`src/rtl/score_bcd_tracker.sv`:
```
// Binary score to 3-digit BCD via serial double-dabble, plus session high-score tracking.
// Optional high-score logic is enabled by defining SCORE_HISCORE_EN.
module score_bcd_tracker #(
  parameter int SCORE_W = 8
) (
  input  logic               clk,
  input  logic               rst,
  input  logic [SCORE_W-1:0] score,
  input  logic               game_end,
  input  logic               clear_hi,
  output logic               busy,
  output logic               bcd_valid,
  output logic [3:0]         hundreds,
  output logic [3:0]         tens,
  output logic [3:0]         ones,
  output logic [SCORE_W-1:0] hi_score,
  output logic               new_record
);
  localparam int SH_W = SCORE_W + 12;

  typedef enum logic [1:0] {IDLE, SHIFT, DONE} state_t;

  state_t             state_reg;
  logic [SH_W-1:0]    shifter_reg;
  logic [SH_W-1:0]    shifter_next;
  logic [3:0]         cnt_reg;
  logic [SCORE_W-1:0] last_score_reg;
  logic               pend_reg;
  logic               chg;
  logic               fin;
  logic               start;
  logic [3:0]         nib_adj [3];

  genvar gi;
  generate
    for (gi = 0; gi < 3; gi++) begin : g_adj
      logic [3:0] nib;
      assign nib         = shifter_reg[SCORE_W + 4*gi +: 4];
      assign nib_adj[gi] = (nib >= 4'd5) ? nib + 4'd3 : nib;
    end
  endgenerate

  // Correct every BCD nibble first, then shift the whole register by one bit.
  assign shifter_next = {nib_adj[2], nib_adj[1], nib_adj[0], shifter_reg[SCORE_W-1:0]} << 1;

  assign chg   = (score != last_score_reg);
  assign start = chg | fin | pend_reg;
  assign busy  = (state_reg != IDLE);

  always_ff @(posedge clk) begin
    if (rst) begin
      state_reg      <= IDLE;
      shifter_reg    <= '0;
      cnt_reg        <= '0;
      last_score_reg <= '0;
      pend_reg       <= 1'b0;
      bcd_valid      <= 1'b0;
      hundreds       <= '0;
      tens           <= '0;
      ones           <= '0;
    end else begin
      bcd_valid <= 1'b0;
      unique case (state_reg)
        IDLE: begin
          if (start) begin
            shifter_reg    <= {12'b0, score};
            last_score_reg <= score;
            cnt_reg        <= 4'(SCORE_W);
            pend_reg       <= 1'b0;
            state_reg      <= SHIFT;
          end
        end
        SHIFT: begin
          if (chg | fin) pend_reg <= 1'b1;
          if (cnt_reg != 4'd0) begin
            shifter_reg <= shifter_next;
            cnt_reg     <= cnt_reg - 4'd1;
          end else begin
            hundreds  <= shifter_reg[SCORE_W+8 +: 4];
            tens      <= shifter_reg[SCORE_W+4 +: 4];
            ones      <= shifter_reg[SCORE_W   +: 4];
            bcd_valid <= 1'b1;
            state_reg <= DONE;
          end
        end
        DONE: begin
          if (chg | fin) pend_reg <= 1'b1;
          state_reg <= IDLE;
        end
        default: state_reg <= IDLE;
      endcase
    end
  end

`ifdef SCORE_HISCORE_EN
  logic prev_end_reg;
  logic pend_final_reg;
  logic is_final_reg;

  assign fin = game_end & ~prev_end_reg;

  always_ff @(posedge clk) begin
    if (rst) begin
      prev_end_reg   <= 1'b0;
      pend_final_reg <= 1'b0;
      is_final_reg   <= 1'b0;
      hi_score       <= '0;
      new_record     <= 1'b0;
    end else begin
      prev_end_reg <= game_end;
      new_record   <= 1'b0;
      if (state_reg == IDLE) begin
        if (start) begin
          is_final_reg   <= fin | pend_final_reg;
          pend_final_reg <= 1'b0;
        end
      end else if (fin) begin
        pend_final_reg <= 1'b1;
      end
      if (state_reg == SHIFT && cnt_reg == 4'd0)
        new_record <= is_final_reg && (last_score_reg > hi_score);
      if (state_reg == DONE && new_record)
        hi_score <= last_score_reg;
      // Clearing takes priority over a record captured on the same edge.
      if (clear_hi)
        hi_score <= '0;
    end
  end
`else
  logic unused_inputs;

  assign fin           = 1'b0;
  assign hi_score      = '0;
  assign new_record    = 1'b0;
  assign unused_inputs = ^{game_end, clear_hi};
`endif

endmodule

```
`config.mk`:
```
export PLATFORM = asap7
export DESIGN_NAME = score_bcd_tracker
export DESIGN_NICKNAME = d
export VERILOG_FILES = /design/src/rtl/score_bcd_tracker.sv
export SDC_FILE = /design/constraint.sdc
export NUM_CORES = 1
export LEC_CHECK = 0
export BUFFER_PORTS_ARGS = -buffer_cell BUFx2_ASAP7_75t_R
export CORE_AREA = 2 2 15.3 8.9
export CORNER = TC
export CTS_BUF_LIST = BUFx4_ASAP7_75t_R BUFx8_ASAP7_75t_R BUFx16f_ASAP7_75t_R
export DETAILED_ROUTE_END_ITERATION = 10
export DIE_AREA = 0 0 17.3 10.9
export GPL_TIMING_DRIVEN = 0
export SYNTH_ARGS = -nofsm -noshare
export SYNTH_HDL_FRONTEND = slang
export SYNTH_SLANG_ARGS = --single-unit
```
`constraint.sdc`:
```
# times in ps, capacitances in fF
create_clock -name clk -period 667 [get_ports clk]
set_input_delay 33.35 -clock clk [delete_from_list [all_inputs] [get_ports clk]]
set_output_delay 33.35 -clock clk [all_outputs]
set_load 5 [all_outputs]
```
==> results.sh, run 1 <==
export IMPL_outcome="finished clean"
export IMPL_slew_viol_final=0
export IMPL_cap_violations=0
export IMPL_pre_cts_slack_ps=382
export IMPL_finalWorstSetupSlack_ps=368
export IMPL_pwr_share_clk_pct=19.4
export IMPL_path_max_fanout=10
export IMPL_final_layout_size_suffix_gt1_share_pct=45.2
export IMPL_coreArea_sq_um=85.7
export IMPL_postRouteAntennaNets=0
export IMPL_syn_avg_cell_area_sq_um=0.132
export IMPL_finalCritPeriodShare_pct=44.8
export IMPL_drtPass1Iterations=4
export IMPL_cts_root_buf="BUFx4"
export IMPL_grt_pass1_vias=2457
export IMPL_critPathLaunchType="flip-flop"
export IMPL_diodes=0
export IMPL_ir_worst_vdd_mv=1.37
export IMPL_overflow=0
export IMPL_grtUsageTotal_pct=5.06
export IMPL_swShare_pct=35.5
export IMPL_worstPathRequired_ps=634
export IMPL_pwr_density_cell_mw_per_mm2=6410
export IMPL_dr_wl_m3_um=322
export IMPL_dp_hpwl_um=570
export IMPL_h_tree_depth=2
export IMPL_final_nets=345
export IMPL_clock_sinks=48
export IMPL_grt_max_degree=16
export IMPL_die_height_um=10.9
export IMPL_p_leak_nw=38.4
export IMPL_initialDrtViolationCount=72
export IMPL_internal_power_uw=179
export IMPL_max_freq_ghz=3.35
export IMPL_grt_pass1_wl_um=1240
export IMPL_syn_to_final_growth_pct=11.3
export IMPL_cts_inserted_buffers=5
export IMPL_power_share_sequential_pct=42.0
export IMPL_synth_comb_area_leader="compound AO/OA/AOI/OAI gates"
export IMPL_seqCellArea_sq_um=14.0
export IMPL_initial_core_util_pct=45.3
export IMPL_drc_errors=0
export IMPL_gp_congestion=0.561
export IMPL_vias=2666
export IMPL_post_route_min_period_ps=299
export IMPL_wl_m4_um=63
export IMPL_viasPerCell=6.98
export IMPL_fin_worst_skew_ps=4.04
export IMPL_synth_compound_area_share_pct=29.3
export IMPL_synthXorXnorAreaFrac_pct=3.72
export IMPL_finalSetupViolCount=0
export IMPL_cts_resized_gates=0
export IMPL_critical_path_class="reg2out"
export IMPL_wl_per_cell_um=1.98
export IMPL_p_sw_uw=98.3
export IMPL_synth_simple_area_share_pct=19.9
export IMPL_synth_seq_cells=48
export IMPL_syn_inst=295
export IMPL_fillers=462
export IMPL_cts_buffer_depth=2
export IMPL_port_buffer_count=22
export IMPL_rows=24
export IMPL_dieWidth_um=17.3
export IMPL_yosysUniqueCellTypes=33
export IMPL_cp_end_kind="output port"
export IMPL_clkLatencyLatePin_ps=59
export IMPL_yosys_warnings=1
export IMPL_cts_hold_buffers=1
export IMPL_arrival_ps=265
export IMPL_multiInputGateArea_sq_um=20.5
export IMPL_worst_slew_pin_slew_ps=91.6
export IMPL_synthAdderAreaFrac_pct=0
export IMPL_final_cell_mix="53 x BUFx2, 48 x DFFHQNx1, 32 x OA211x2"
export IMPL_clk_pin_slew_ps=27
export IMPL_hp_class="in2reg"
export IMPL_design_die_area_sq_um=189
export IMPL_max_slew_margin_pct=71.4
export IMPL_share_comb_of_total_power_pct=38.6
export IMPL_final_common_cell="BUFx2"
export IMPL_largest_reg_flops=20
export IMPL_io_pins=35
export IMPL_cts_setup_buffers=0
export IMPL_finalSetupTns_ps=0
export IMPL_tritoncts="built"
export IMPL_syn_area_sq_um=38.8
export IMPL_ys_seq_area_share_pct=36.1
export IMPL_grt_setup_unrepaired="false"
export IMPL_wl_m2_um=358
export IMPL_wirelength_um=758
export IMPL_finalHoldViolations=0
[cells by family (layout without fill, tap and decap cells)]
logic type      count (synthesis)  after routing
buf+inv                        67             98
simple gates                   82             82
other cells                     1              9
compound gates                 88             88
flops                          48             48
xor+xnor                        9              9
[area by class of cell]
cell class                 instances  share of cell area (%)
buffer                            37                    6.75
clock buffer                       6                    1.92
clock inverter                     2                   0.304
inverter                          30                    3.04
multi-input combinational        179                    47.6
sequential                        48                    32.4
tap                               48                    3.24
tie                                9                   0.911
timing repair buffer              23                    3.88
[critical path: stages (launching register included)]
cell and delay [ps]:
DFFHQNx1 76, NAND2x1 44, BUFx2 47, BUFx2 37
[cell usage after synthesis]
cell,count,area [sq um]
DFFHQNx1,48,14.0
OA211x2,32,3.73
BUFx2,30,2.19
INVx1,30,1.31
NAND2x1,30,2.62
NOR2x1,15,1.31
AND2x2,10,0.875
AO21x2,10,1.02
AO21x1,9,0.787
AND5x1,8,0.933
AOI221x1,8,1.63
AO211x2,7,1.63
OA21x2,7,0.714
OAI21x1,6,0.700
OR3x1,6,0.525
XOR2x2,6,0.962
BUFx3,5,0.437
AO32x1,3,0.350
AOI21x1,3,0.350
OR2x2,3,0.262
XNOR2x2,3,0.481
AND3x1,2,0.175
AND4x1,2,0.204
BUFx6f,2,0.292
NAND3x1,2,0.321
AND4x2,1,0.117
AO222x2,1,0.175
NAND2x2,1,0.146
OA22x2,1,0.146
OAI22x1,1,0.146
OR3x2,1,0.102
OR5x1,1,0.117
TIELOx1,1,0.0437
[layer usage]
layer	up-vias	track usage, %	part of all wire, %
M7	-	0	0
M4	11	2.10	8.3
M1	1081	-	-
M3	127	8.62	42
M5	0	1.28	1.7
M2	1447	12.6	47
M6	0	0	0
[final timing paths]
check,slack [ps],endpoint,startpoint,cells past startpoint
hold / removal,10,cnt_reg[2],rst,3
setup / recovery,368,busy,state_reg[0],3
setup reg to reg,379,hundreds[3],state_reg[0],7
hold reg to reg,61,shifter_reg[4],shifter_reg[4],1
[metrics by stage]
| stage | cell area (sq um) | total power, mW | util [%] | std cells | hold WS (ps) |
|---|---|---|---|---|---|
| final | 43.2 | 0.277 | 50.4 | 382 | 10.1 |
| after global routing | 43.2 | 0.286 | 50.4 | 382 | 8.22 |
| after CTS | 43.2 | 0.278 | 50.4 | 382 | 7.43 |
| after detailed placement | 42.2 | 0.227 | 49.2 | 373 | 60.3 |
| after global placement | 42.2 | 0.226 | 49.2 | 373 | 60.2 |
| after floorplan | 39.2 | 0.209 | - | 303 | 43.8 |
[power groups by stage]
stage                     registers, mW  logic, mW  clock network, mW
after detailed placement          0.120      0.107                  0
after floorplan                   0.119     0.0900                  0
after global routing              0.117      0.113             0.0566
after CTS                         0.116      0.108             0.0543
after global placement            0.120      0.106                  0
final                             0.116      0.107             0.0537
No activity file was read; power rests on OpenSTA's default activity.
==> run 2: changes to the inputs <==
- clock period: 667 -> 300 ps (I/O delays scaled with it)
==> results.sh, run 2 (synthesized netlist as in run 1, its figures left out) <==
export IMPL_critical_path_class="reg2reg"
export IMPL_p_leak_nw=38.7
export IMPL_finalCritPeriodShare_pct=95.9
export IMPL_h_tree_depth=2
export IMPL_hold_path_endpoint="cnt_reg[2]"
export IMPL_vias=2680
export IMPL_final_area_sq_um=43.5
export IMPL_io_pins=35
export IMPL_clkLatencyLatePin_ps=59
export IMPL_final_cell_mix="57 x BUFx2, 48 x DFFHQNx1, 32 x OA211x2"
export IMPL_place_area_sq_um=42.2
export IMPL_total_power_uw=617
export IMPL_cts_root_buf="BUFx4"
export IMPL_critPathLaunchType="flip-flop"
export IMPL_final_common_cell="BUFx2"
export IMPL_grt_pass1_vias=2467
export IMPL_outcome="finished clean"
export IMPL_grt_setup_unrepaired="false"
export IMPL_max_slew_margin_pct=71.4
export IMPL_die_height_um=10.9
export IMPL_largest_reg_flops=20
export IMPL_cts_setup_buffers=0
export IMPL_path_max_fanout=10
export IMPL_post_route_min_period_ps=288
export IMPL_port_buffer_count=22
export IMPL_slew_viol_final=0
export IMPL_hold_start="rst"
export IMPL_worstPathRequired_ps=356
export IMPL_wirelength_um=762
export IMPL_grt_max_degree=16
export IMPL_dp_cells=373
export IMPL_overflow=0
export IMPL_gp_congestion=0.561
export IMPL_pwr_density_cell_mw_per_mm2=14200
export IMPL_initial_core_util_pct=45.3
export IMPL_final_nets=349
export IMPL_tritoncts="built"
export IMPL_finalSetupViolCount=0
export IMPL_timing_rr_start="state_reg[0]"
export IMPL_wl_per_cell_um=1.97
export IMPL_fillers=466
export IMPL_diodes=0
export IMPL_clock_sinks=48
export IMPL_worst_slew_pin_slew_ps=91.5
export IMPL_cp_end_kind="flip-flop"
export IMPL_hold_slack_ps=6.79
export IMPL_dp_hpwl_um=570
export IMPL_cap_violations=0
export IMPL_cts_buffer_depth=2
export IMPL_hp_class="in2reg"
export IMPL_post_route_util_pct=50.7
export IMPL_cts_inserted_buffers=5
export IMPL_rr_worst_depth=7
export IMPL_worstHoldPathCells=4
export IMPL_ir_worst_vdd_mv=2.98
export IMPL_syn_to_final_growth_pct=12.1
export IMPL_clk_pin_slew_ps=27
export IMPL_cts_hold_buffers=5
export IMPL_cts_resized_gates=0
export IMPL_grtUsageTotal_pct=5.08
export IMPL_grt_pass1_wl_um=1240
export IMPL_multiInputGateArea_sq_um=20.5
export IMPL_rows=24
export IMPL_final_layout_size_suffix_gt1_share_pct=45.9
export IMPL_viasPerCell=6.94
export IMPL_finalSetupTns_ps=0
export IMPL_design_die_area_sq_um=189
export IMPL_coreArea_sq_um=85.7
export IMPL_initialDrtViolationCount=64
export IMPL_pre_cts_slack_ps=15.1
export IMPL_drc_errors=0
export IMPL_drtPass1Iterations=4
export IMPL_stdcell_count=386
export IMPL_fin_worst_skew_ps=3.87
export IMPL_finalHoldViolations=0
export IMPL_finalWorstSetupSlack_ps=12.2
export IMPL_r2r_end="hundreds[3]"
export IMPL_postRouteAntennaNets=0
export IMPL_max_freq_ghz=3.47
export IMPL_rrSetupSlack_ps=12
export IMPL_dieWidth_um=17.3
export IMPL_arrival_ps=343
export IMPL_seqCellArea_sq_um=14.0
## run 2: layout make-up
type                       instances  share of cell area [%]
buffer                            37                    6.70
timing repair buffer              27                    4.53
tap                               48                    3.22
sequential                        48                    32.2
inverter                          30                    3.02
clock buffer                       6                    1.91
clock inverter                     2                   0.302
tie                                9                   0.905
multi-input combinational        179                    47.2
## run 2: power breakdown
part / leakage, nW / switching, mW / internal (mW)
logic: 26.8 / 0.137 / 0.102
clock network: 1.24 / 0.0648 / 0.0551
registers: 10.7 / 0.0178 / 0.241
total: 38.7 / 0.219 / 0.398
## run 2: per-layer routing
metal / wire, um / track usage [%] / vias to the layer above
M2: 361 / 12.7 / 1455
M7: 0 / 0 / -
M5: 13 / 1.24 / 0
M3: 325 / 8.74 / 121
M1: - / - / 1089
M4: 61 / 2.10 / 15
M6: 0 / 0 / 0
## run 2: worst max-delay path by stage
stage | cells after the start | slack [ps] | startpoint | endpoint
after floorplan | 7 | 40 | cnt_reg[0] | shifter_reg[10]
after global placement | 6 | 14 | state_reg[0] | ones[0]
after detailed placement | 6 | 15 | state_reg[0] | hundreds[3]
after CTS | 7 | 12 | state_reg[0] | hundreds[3]
after global routing | 7 | 3 | state_reg[0] | hundreds[3]
final | 7 | 12 | state_reg[0] | hundreds[3]
## run 2: critical path: stages, from the launching register on
cell	delay, ps
DFFHQNx1	76
INVx1	28
AND2x2	39
AND3x1	31
BUFx3	28
BUFx3	33
NAND2x1	11
OA211x2	35
==> run 3: changes to the inputs <==
- BUFFER_PORTS_ARGS: -buffer_cell BUFx2_ASAP7_75t_R -> -buffer_cell BUFx4_ASAP7_75t_R
==> results.sh, run 3 (synthesized netlist as in run 1, its figures left out) <==
export IMPL_outcome="finished clean"
export IMPL_multiInputGateArea_sq_um=20.5
export IMPL_worst_slew_pin_slew_ps=89.0
export IMPL_dp_cells=373
export IMPL_final_common_cell="DFFHQNx1"
export IMPL_finalCritPeriodShare_pct=96.6
export IMPL_finalWorstSetupSlack_ps=10.3
export IMPL_post_route_min_period_ps=290
export IMPL_h_tree_depth=2
export IMPL_overflow=0
export IMPL_grtUsageTotal_pct=4.92
export IMPL_pre_cts_slack_ps=14.5
export IMPL_diodes=0
export IMPL_ir_worst_vdd_mv=2.97
export IMPL_max_slew_margin_pct=72.2
export IMPL_rrSetupSlack_ps=10
export IMPL_grt_max_degree=16
export IMPL_port_buffer_count=22
export IMPL_rows=24
export IMPL_drtPass1Iterations=4
export IMPL_design_die_area_sq_um=189
export IMPL_cts_inserted_buffers=5
export IMPL_pwr_density_cell_mw_per_mm2=14000
export IMPL_critPathLaunchType="flip-flop"
export IMPL_max_freq_ghz=3.45
export IMPL_rr_worst_depth=7
export IMPL_cts_buffer_depth=2
export IMPL_final_cell_mix="47 x DFFHQNx1, 33 x BUFx2, 32 x OA211x2"
export IMPL_fillers=437
export IMPL_clk_pin_slew_ps=29
export IMPL_initialDrtViolationCount=50
export IMPL_postRouteAntennaNets=0
export IMPL_worstPathRequired_ps=356
export IMPL_finalHoldViolations=0
export IMPL_final_layout_size_suffix_gt1_share_pct=45.8
export IMPL_wirelength_um=741
export IMPL_critical_path_class="reg2reg"
export IMPL_vias=2618
export IMPL_coreArea_sq_um=85.7
export IMPL_fin_worst_skew_ps=4.31
export IMPL_seqCellArea_sq_um=14.0
export IMPL_p_leak_nw=40.0
export IMPL_cp_end_kind="flip-flop"
export IMPL_hold_slack_ps=3.63
export IMPL_clkLatencyLatePin_ps=59
export IMPL_die_height_um=10.9
export IMPL_final_nets=347
export IMPL_clock_sinks=48
export IMPL_stdcell_count=384
export IMPL_grt_pass1_wl_um=1200
export IMPL_path_max_fanout=10
export IMPL_gp_congestion=0.562
export IMPL_cap_violations=0
export IMPL_total_power_uw=615
export IMPL_initial_core_util_pct=45.3
export IMPL_grt_setup_unrepaired="false"
export IMPL_hp_class="in2reg"
export IMPL_wl_per_cell_um=1.93
export IMPL_hold_start="score[7]"
export IMPL_drc_errors=0
export IMPL_r2r_end="hundreds[3]"
export IMPL_timing_rr_start="state_reg[0]"
export IMPL_hold_path_endpoint="last_score_reg[7]"
export IMPL_finalSetupViolCount=0
export IMPL_slew_viol_final=0
export IMPL_finalSetupTns_ps=0
export IMPL_syn_to_final_growth_pct=13.1
export IMPL_dieWidth_um=17.3
export IMPL_cts_root_buf="BUFx4"
export IMPL_worstHoldPathCells=4
export IMPL_viasPerCell=6.82
export IMPL_largest_reg_flops=20
export IMPL_arrival_ps=346
export IMPL_dp_hpwl_um=558
export IMPL_tritoncts="built"
export IMPL_io_pins=35
export IMPL_grt_pass1_vias=2409
-- run 3: worst max-delay path by stage --
| stage | from | slack, ps | depth (start not counted) | end |
|---|---|---|---|---|
| 2_1_floorplan | cnt_reg[0] | 40 | 7 | shifter_reg[10] |
| 3_3_place_gp | state_reg[0] | 14 | 6 | ones[0] |
| 4_1_cts | state_reg[0] | 11 | 7 | hundreds[3] |
| 3_5_place_dp | state_reg[0] | 15 | 6 | tens[1] |
| 6_report | state_reg[0] | 10 | 7 | hundreds[3] |
| 5_1_grt | state_reg[0] | 1 | 7 | hundreds[3] |
-- run 3: report_power, final --
| group | leakage, nW | internal [mW] | total [mW] | switching [mW] |
|---|---|---|---|---|
| clock network | 1.04 | 0.0451 | 0.110 | 0.0654 |
| registers | 10.8 | 0.241 | 0.259 | 0.0179 |
| logic | 28.2 | 0.110 | 0.246 | 0.135 |
| total | 40.0 | 0.396 | 0.615 | 0.219 |
-- run 3: repair_timing --
action	in CTS	in global routing
hold buffers	3	0
setup buffers	0	0
endpoints found under the hold margin	3	0
endpoints found under the setup margin	0	1
gates resized for setup	0	1
-- run 3: area by class of cell --
cell class / count / area share [%]
Buffer: 37 / 6.64
Clock buffer: 6 / 1.56
Clock inverter: 2 / 0.399
Inverter: 30 / 2.99
Multi-Input combinational cell: 179 / 46.8
Sequential cell: 48 / 31.9
Tap cell: 48 / 3.19
Tie cell: 9 / 0.897
Timing Repair Buffer: 25 / 5.61
-- run 3: routing by layer --
metal  global-route usage (%)  up-vias  wire [um]  part of all wire [%]
M3                       8.17      121        305                    41
M5                       1.11        0         11                   1.5
M2                       12.5     1400        358                    48
M4                       2.19       12         65                   8.8
M1                          -     1085          -                     -
M7                          0        -          0                     0
M6                          0        0          0                     0
-- run 3: worst max-delay path: stages (launching register included) --
cell and delay, ps:
DFFHQNx2 79, INVx1 25, AND2x2 39, AND3x1 32
BUFx3 28, BUFx3 33, NAND2x1 11, OA211x2 35
-- run 3: stage by stage --
| step | util (%) | cell area, sq um |
|---|---|---|
| floorplan | - | 39.2 |
| global placement | 49.9 | 42.8 |
| detailed placement | 49.9 | 42.8 |
| CTS | 51.2 | 43.9 |
| global route | 51.2 | 43.9 |
| finish | 51.2 | 43.9 |
